**src/rtl/vga_sync_decoder.sv**
```systemverilog
// vga_sync_decoder: rebuilds pixel coordinates, active-video strobe and lock status from an h/v sync pair.
// Define VGA_SYNC_DEC_STATS_EN to add the err_count and line_len status outputs.
module vga_sync_decoder #(
  parameter int H_ACTIVE      = 640,
  parameter int H_FRONT_PORCH = 16,
  parameter int H_SYNC        = 96,
  parameter int H_BACK_PORCH  = 48,
  parameter int V_ACTIVE      = 480,
  parameter int V_FRONT_PORCH = 10,
  parameter int V_SYNC        = 2,
  parameter int V_BACK_PORCH  = 33,
  parameter int LOCK_FRAMES   = 2
) (
  input  logic       clk,
  input  logic       rst_,
  input  logic       h_sync,
  input  logic       v_sync,
  output logic [9:0] pix_x,
  output logic [9:0] pix_y,
  output logic       pix_valid,
  output logic       frame_start,
  output logic       locked,
  output logic       timing_err
`ifdef VGA_SYNC_DEC_STATS_EN
  ,
  output logic [7:0] err_count,
  output logic [9:0] line_len
`endif
);
  localparam logic [10:0] H_TOTAL = 11'(H_ACTIVE + H_FRONT_PORCH + H_SYNC + H_BACK_PORCH);
  localparam logic [10:0] V_TOTAL = 11'(V_ACTIVE + V_FRONT_PORCH + V_SYNC + V_BACK_PORCH);
  localparam logic [9:0] HS_W = 10'(H_SYNC);
  localparam logic [9:0] VS_W = 10'(V_SYNC);
  localparam logic [9:0] H_BEG = 10'(H_BACK_PORCH);
  localparam logic [9:0] H_END = 10'(H_BACK_PORCH + H_ACTIVE);
  localparam logic [9:0] V_BEG = 10'(V_BACK_PORCH);
  localparam logic [9:0] V_END = 10'(V_BACK_PORCH + V_ACTIVE);
  localparam logic [3:0] LOCK_N = 4'(LOCK_FRAMES);
  localparam logic [9:0] SAT = 10'h3ff;

  typedef enum logic [1:0] {SEARCH, ACQUIRE, LOCKED} state_t;

  state_t     state_q, state_d;
  logic       hs_q, hs_p_q, vs_q, vs_p_q;
  logic [9:0] h_cnt_q, h_cnt_d, hs_low_q, hs_low_d, v_cnt_q, v_cnt_d, vs_lines_q, vs_lines_d;
  logic       v_pend_q, v_pend_d, h_seen_q, h_seen_d;
  logic [3:0] good_q, good_d;
  logic [9:0] pix_x_q, pix_x_d, pix_y_q, pix_y_d;
  logic       pix_valid_q, pix_valid_d, frame_start_q, frame_start_d, timing_err_q, timing_err_d;
  logic       h_rise, v_rise, v_clr, line_err, frame_err, lost_err, err, active;

  always_comb begin
    h_rise     = hs_q & ~hs_p_q;
    v_rise     = vs_q & ~vs_p_q;
    v_clr      = h_rise & (v_rise | v_pend_q);
    v_pend_d   = (v_rise | v_pend_q) & ~h_rise;
    h_cnt_d    = h_rise ? '0 : h_cnt_q + {9'd0, h_cnt_q != SAT};
    hs_low_d   = h_rise ? '0 : hs_low_q + {9'd0, ~hs_q & (hs_low_q != SAT)};
    v_cnt_d    = v_clr ? '0 : v_cnt_q + {9'd0, h_rise & (v_cnt_q != SAT)};
    vs_lines_d = v_clr ? '0 : vs_lines_q + {9'd0, h_rise & ~vs_q & (vs_lines_q != SAT)};
    h_seen_d   = h_seen_q | h_rise;
    // the first rise after reset closes a partial line, so it is not measured
    line_err   = h_rise & h_seen_q & ((hs_low_q != HS_W) || ({1'b0, h_cnt_q} + 11'd1 != H_TOTAL));
    frame_err  = v_clr & ((vs_lines_q != VS_W) || ({1'b0, v_cnt_q} + 11'd1 != V_TOTAL));
    lost_err   = h_cnt_q == SAT;
    err        = (state_q != SEARCH) & (line_err | frame_err | lost_err);
    state_d    = state_q;
    good_d     = good_q;
    if (err) begin
      state_d = SEARCH;
      good_d  = '0;
    end else if (v_clr && state_q != LOCKED) begin
      // the frame boundary that ends the search counts as the first good frame
      good_d  = good_q + 4'd1;
      state_d = (good_d >= LOCK_N) ? LOCKED : ACQUIRE;
    end
    active        = (v_cnt_q >= V_BEG) && (v_cnt_q < V_END) && (h_cnt_q >= H_BEG) && (h_cnt_q < H_END);
    pix_valid_d   = active & (state_q == LOCKED);
    pix_x_d       = pix_valid_d ? h_cnt_q - H_BEG : pix_x_q;
    pix_y_d       = pix_valid_d ? v_cnt_q - V_BEG : pix_y_q;
    frame_start_d = pix_valid_d & (h_cnt_q == H_BEG) & (v_cnt_q == V_BEG);
    timing_err_d  = err;
  end

  always_ff @(posedge clk or negedge rst_) begin
    if (!rst_) begin
      state_q       <= SEARCH;
      hs_q          <= 1'b1;
      hs_p_q        <= 1'b1;
      vs_q          <= 1'b1;
      vs_p_q        <= 1'b1;
      h_cnt_q       <= '0;
      hs_low_q      <= '0;
      v_cnt_q       <= '0;
      vs_lines_q    <= '0;
      v_pend_q      <= 1'b0;
      h_seen_q      <= 1'b0;
      good_q        <= '0;
      pix_x_q       <= '0;
      pix_y_q       <= '0;
      pix_valid_q   <= 1'b0;
      frame_start_q <= 1'b0;
      timing_err_q  <= 1'b0;
    end else begin
      state_q       <= state_d;
      hs_q          <= h_sync;
      hs_p_q        <= hs_q;
      vs_q          <= v_sync;
      vs_p_q        <= vs_q;
      h_cnt_q       <= h_cnt_d;
      hs_low_q      <= hs_low_d;
      v_cnt_q       <= v_cnt_d;
      vs_lines_q    <= vs_lines_d;
      v_pend_q      <= v_pend_d;
      h_seen_q      <= h_seen_d;
      good_q        <= good_d;
      pix_x_q       <= pix_x_d;
      pix_y_q       <= pix_y_d;
      pix_valid_q   <= pix_valid_d;
      frame_start_q <= frame_start_d;
      timing_err_q  <= timing_err_d;
    end
  end

  assign pix_x       = pix_x_q;
  assign pix_y       = pix_y_q;
  assign pix_valid   = pix_valid_q;
  assign frame_start = frame_start_q;
  assign locked      = state_q == LOCKED;
  assign timing_err  = timing_err_q;

`ifdef VGA_SYNC_DEC_STATS_EN
  logic [7:0] err_count_q, err_count_d;
  logic [9:0] line_len_q, line_len_d;

  always_comb begin
    err_count_d = err_count_q + {7'd0, timing_err_q & (err_count_q != 8'hff)};
    line_len_d  = h_rise ? h_cnt_q + 10'd1 : line_len_q;
  end

  always_ff @(posedge clk or negedge rst_) begin
    if (!rst_) begin
      err_count_q <= '0;
      line_len_q  <= '0;
    end else begin
      err_count_q <= err_count_d;
      line_len_q  <= line_len_d;
    end
  end

  assign err_count = err_count_q;
  assign line_len  = line_len_q;
`endif
endmodule
```
**config.mk**
```make
export PLATFORM = asap7
export DESIGN_NAME = vga_sync_decoder
export DESIGN_NICKNAME = d
export VERILOG_FILES = /design/src/rtl/vga_sync_decoder.sv
export SDC_FILE = /design/constraint.sdc
export NUM_CORES = 1
export LEC_CHECK = 0
export ABC_CLOCK_PERIOD_IN_PS = 475
export BUFFER_PORTS_ARGS = -buffer_cell BUFx3_ASAP7_75t_R
export CAP_MARGIN = 20
export CORE_ASPECT_RATIO = 0.75
export CORE_MARGIN = 1
export CORE_UTILIZATION = 40
export CORNER = TC
export DETAILED_ROUTE_END_ITERATION = 10
export PLACE_DENSITY = 0.57
export SYNTH_ARGS = -nofsm -noshare
export SYNTH_HDL_FRONTEND = slang
export SYNTH_SLANG_ARGS = --single-unit
```
**constraint.sdc**
```tcl
# times in ps, capacitances in fF
create_clock -name clk -period 475 [get_ports clk]
set_input_delay 95 -clock clk [delete_from_list [all_inputs] [get_ports clk]]
set_output_delay 95 -clock clk [all_outputs]
set_load 1 [all_outputs]
```
==> impl_metrics.csv <==
group,metric,value,unit
critical_path,crit_fanout,31,
critical_path,slowest_delay,92,ps
logic_synthesis,yosysSeqAreaShare,48.0,%
floorplan,die-width,16.1,um
critical_path,ff2ff_path_depth,6,
timing,rsz0062_at_grt,"no",
power_and_ir_drop,vdd.ir_drop.worst,0.00186,V
power_and_ir_drop,p_sw,139,uW
floorplan,dieArea,201,sq um
power_and_ir_drop,powerDensity,5980,nW/um^2
power_and_ir_drop,pwr-share-clk,30.3,%
drt,wl_m3,450,um
clocking,cts_htree_levels,3,
finish,drive_gt1_share,24.7,%
clocking,cts_resized,0,
timing,max_freq,2930,MHz
drt,routed_via_density,6.74,
critical_path,crit_arrival,387,ps
timing,hold_violations,0,
logic_synthesis,synth_cell_types,32,
critical_path,worstPathCellList,"AND5x2 -> OA21x2 -> OR5x1 -> BUFx3 -> INVx3 -> OA21x2",
logic_synthesis,syn-cell-area,59.3,sq um
drt,vias,3816,
critical_path,start_kind,"register",
clocking,cts_tree,"done",
clocking,cts.reportedPaths.clkPinSlew,22,ps
power_and_ir_drop,power.total,401,uW
logic_synthesis,synthCells,394,
global_route,grt_pass1_vias,3285,
critical_path,r2r-start,"v_cnt_q[1]",
clocking,cts_sinks,75,
floorplan,coreArea,143,sq um
run_status,status,"complete, no violations",
clocking,cts-root-buf,"BUFx4",
logic_synthesis,syn_area_per_cell,0.150,sq um
global_route,grt_overflow,0,
power_and_ir_drop,switching_share,34.7,%
timing,setup_slack,134,ps
critical_path,cp.required,521,ps
timing,finalCriticalPeriod,341,ps
timing,finClkSkew,3.65,ps
finish,diodes,0,
placement,gp_congestion,0.514,
power_and_ir_drop,seqPwrFrac,41.6,%
critical_path,cp_slowest_cell,"DFFASRHQNx1",
hold_path,min-delay-start,"v_sync",
critical_path,crit_path_frequent_cell,"OA21x2",
drt,m4_length,70,um
critical_path,ff2ff_setup_slack,134,ps
drt,wl,983,um
clocking,postCtsSetupRepairBufs,0,
placement,hpwl,707,um
placement,pre_cts_slack,140,ps
critical_path,r2r-end,"pix_y[5]",
drt,post-route-drc-count,0,
finish,area_delta_synth_final,13.3,%
drt,routedWlPerCell,1.74,um
hold_path,hp-class,"input pin to register",
timing,fin_setup_tns,0,ps
power_and_ir_drop,p_leak,0.0489,uW
global_route,grt_pass1_wl,1610,um
timing,slew_headroom,47.4,%
clocking,clk_latency,63,ps
global_route,grt_start_max_net_pins,54,
floorplan,rows,38,
placement,io_buffers,27,
hold_path,whs_path_depth,1,
flow_run,drv_cap,0,
global_route,track_usage,6.06,%
timing,finalCritPeriodShare,71.8,%
drt,ant_nets,0,
critical_path,cp_top_family,"simple AND/OR/NAND/NOR gates",
hold_path,min_to,"vs_q",
clocking,postCtsHoldBufs,0,
floorplan,io-pin-count,28,
power_and_ir_drop,p_int,262,uW
critical_path,worstSetupPathType,"register to register",
critical_path,critPathBufInv,2,
drt,firstDrtPassIters,3,
critical_path,cp-end-kind,"register",
logic_synthesis,synth_seq_cells,75,
power_and_ir_drop,p_comb_share,28.0,%
clocking,numCtsBuffers,9,
timing,slew_violations,0,
timing,tightest_slew,168,ps
timing,hold_ws,29.6,ps
drt,wl_m2,450,um
floorplan,die_y,12.5,um
timing,setup_violations,0,
finish,fin_nets,490,
logic_synthesis,yosysWarnings,1,
clocking,cts_buffer_depth,2,
floorplan,start_util,41.3,%
drt,drtIter0Drc,76,
[worst register-to-register path: cells and delay by family, from the launching register on]
family / cells / stage delay [ps]
buf+inv: 2 / 74
simple gates: 2 / 106
compound gates: 2 / 53
flops: 1 / 92
[final cells by class]
cell class	instances	area (sq um)
multi-input combinational	253	27.0
clock inverter	1	0.0729
clock buffer	14	1.62
fill	741	76.4
tap	76	2.22
timing repair buffer	30	2.62
tie	75	3.28
inverter	42	1.87
sequential	75	28.4
[synthesized netlist by cell type, drive strengths merged]
library cell,number,area [sq um]
AND2,19,1.66
AND3,27,2.36
AND4,18,1.84
AND5,10,1.34
AO21,14,1.22
AO211,2,0.467
AOI21,10,1.17
AOI22,1,0.146
BUF,23,1.90
DFFASRHQN,75,28.4
INV,42,1.87
NAND2,19,1.66
NAND3,1,0.160
NOR2,23,2.01
NOR3,5,0.802
OA21,12,1.22
OA211,6,0.700
OA22,1,0.146
OAI21,12,1.40
OR2,8,0.700
OR3,20,1.75
OR4,12,1.22
OR5,6,0.700
TIEHI,1,0.0437
XNOR2,13,2.10
XOR2,14,2.25
[worst max-delay path by stage]
stage | from | endpoint | slack [ps] | depth (start not counted)
floorplan | vs_lines_q[2] | vs_lines_q[7] | 178 | 6
global route | v_cnt_q[1] | pix_y[5] | 124 | 6
CTS | v_cnt_q[1] | pix_y[5] | 135 | 6
global placement | v_cnt_q[1] | pix_x[6] | 145 | 6
finish | v_cnt_q[1] | pix_y[5] | 134 | 6
detailed placement | v_cnt_q[1] | pix_x[5] | 140 | 6
[power groups by stage]
stage               Sequential, uW  Clock [uW]  Combinational (uW)
CTS                            167         125                 113
global placement               170           0                 112
detailed placement             171           0                 112
finish                         167         122                 113
floorplan                      159           0                 110
global route                   169         130                 118
[per-stage QoR]
step | area, sq um | std cells | utilization [%]
floorplan | 62.5 | 468 | -
global placement | 65.4 | 551 | 45.6
detailed placement | 65.4 | 551 | 45.6
CTS | 67.1 | 566 | 46.8
global route | 67.1 | 566 | 46.8
finish | 67.1 | 566 | 46.8
[cell usage in the layout (no fill, tap or decap)]
master / n
AND2x2: 19
AND3x1: 27
AND4x1: 18
AND5x1: 9
AND5x2: 1
AO211x2: 2
AO21x1: 14
AOI21x1: 10
AOI22x1: 1
BUFx10: 1
BUFx2: 2
BUFx3: 30
BUFx4: 9
BUFx8: 2
DFFASRHQNx1: 75
INVx1: 41
INVx3: 2
NAND2x1: 19
NAND3x1: 1
NOR2x1: 23
NOR3x1: 5
OA211x2: 6
OA21x2: 12
OA22x2: 1
OAI21x1: 12
OR2x2: 8
OR3x1: 20
OR4x1: 12
OR5x1: 6
TIEHIx1: 75
XNOR2x1: 1
XNOR2x2: 12
XOR2x2: 14
[flip-flops by register name, indices dropped and copies added (netlist names), 2 cells and up]
register and flops:
pix_y 10, vs_lines_q 10, good_q 4, h_cnt_q 10, hs_low_q 10, pix_x 10, state_q 2, v_cnt_q 10
[cells by family after synthesis]
logic type                Yosys count  synth area share, %
other                               1               0.0738
and+or+nand+nor                   168                 27.4
xor gates and xnor gates           27                 7.33
DFF                                75                 48.0
buffers and inverters              65                 6.35
AOI/OAI and AO/OA                  58                 10.9
[metal layers]
metal,vias up,GRT usage [%],share of wire [%]
M6,0,0,0
M1,1454,-,-
M4,14,2.06,7.1
M5,0,1.19,1.1
M2,2176,15.5,46
M7,-,0,0
M3,172,11.0,46
No activity file was read; power rests on OpenSTA's default activity.
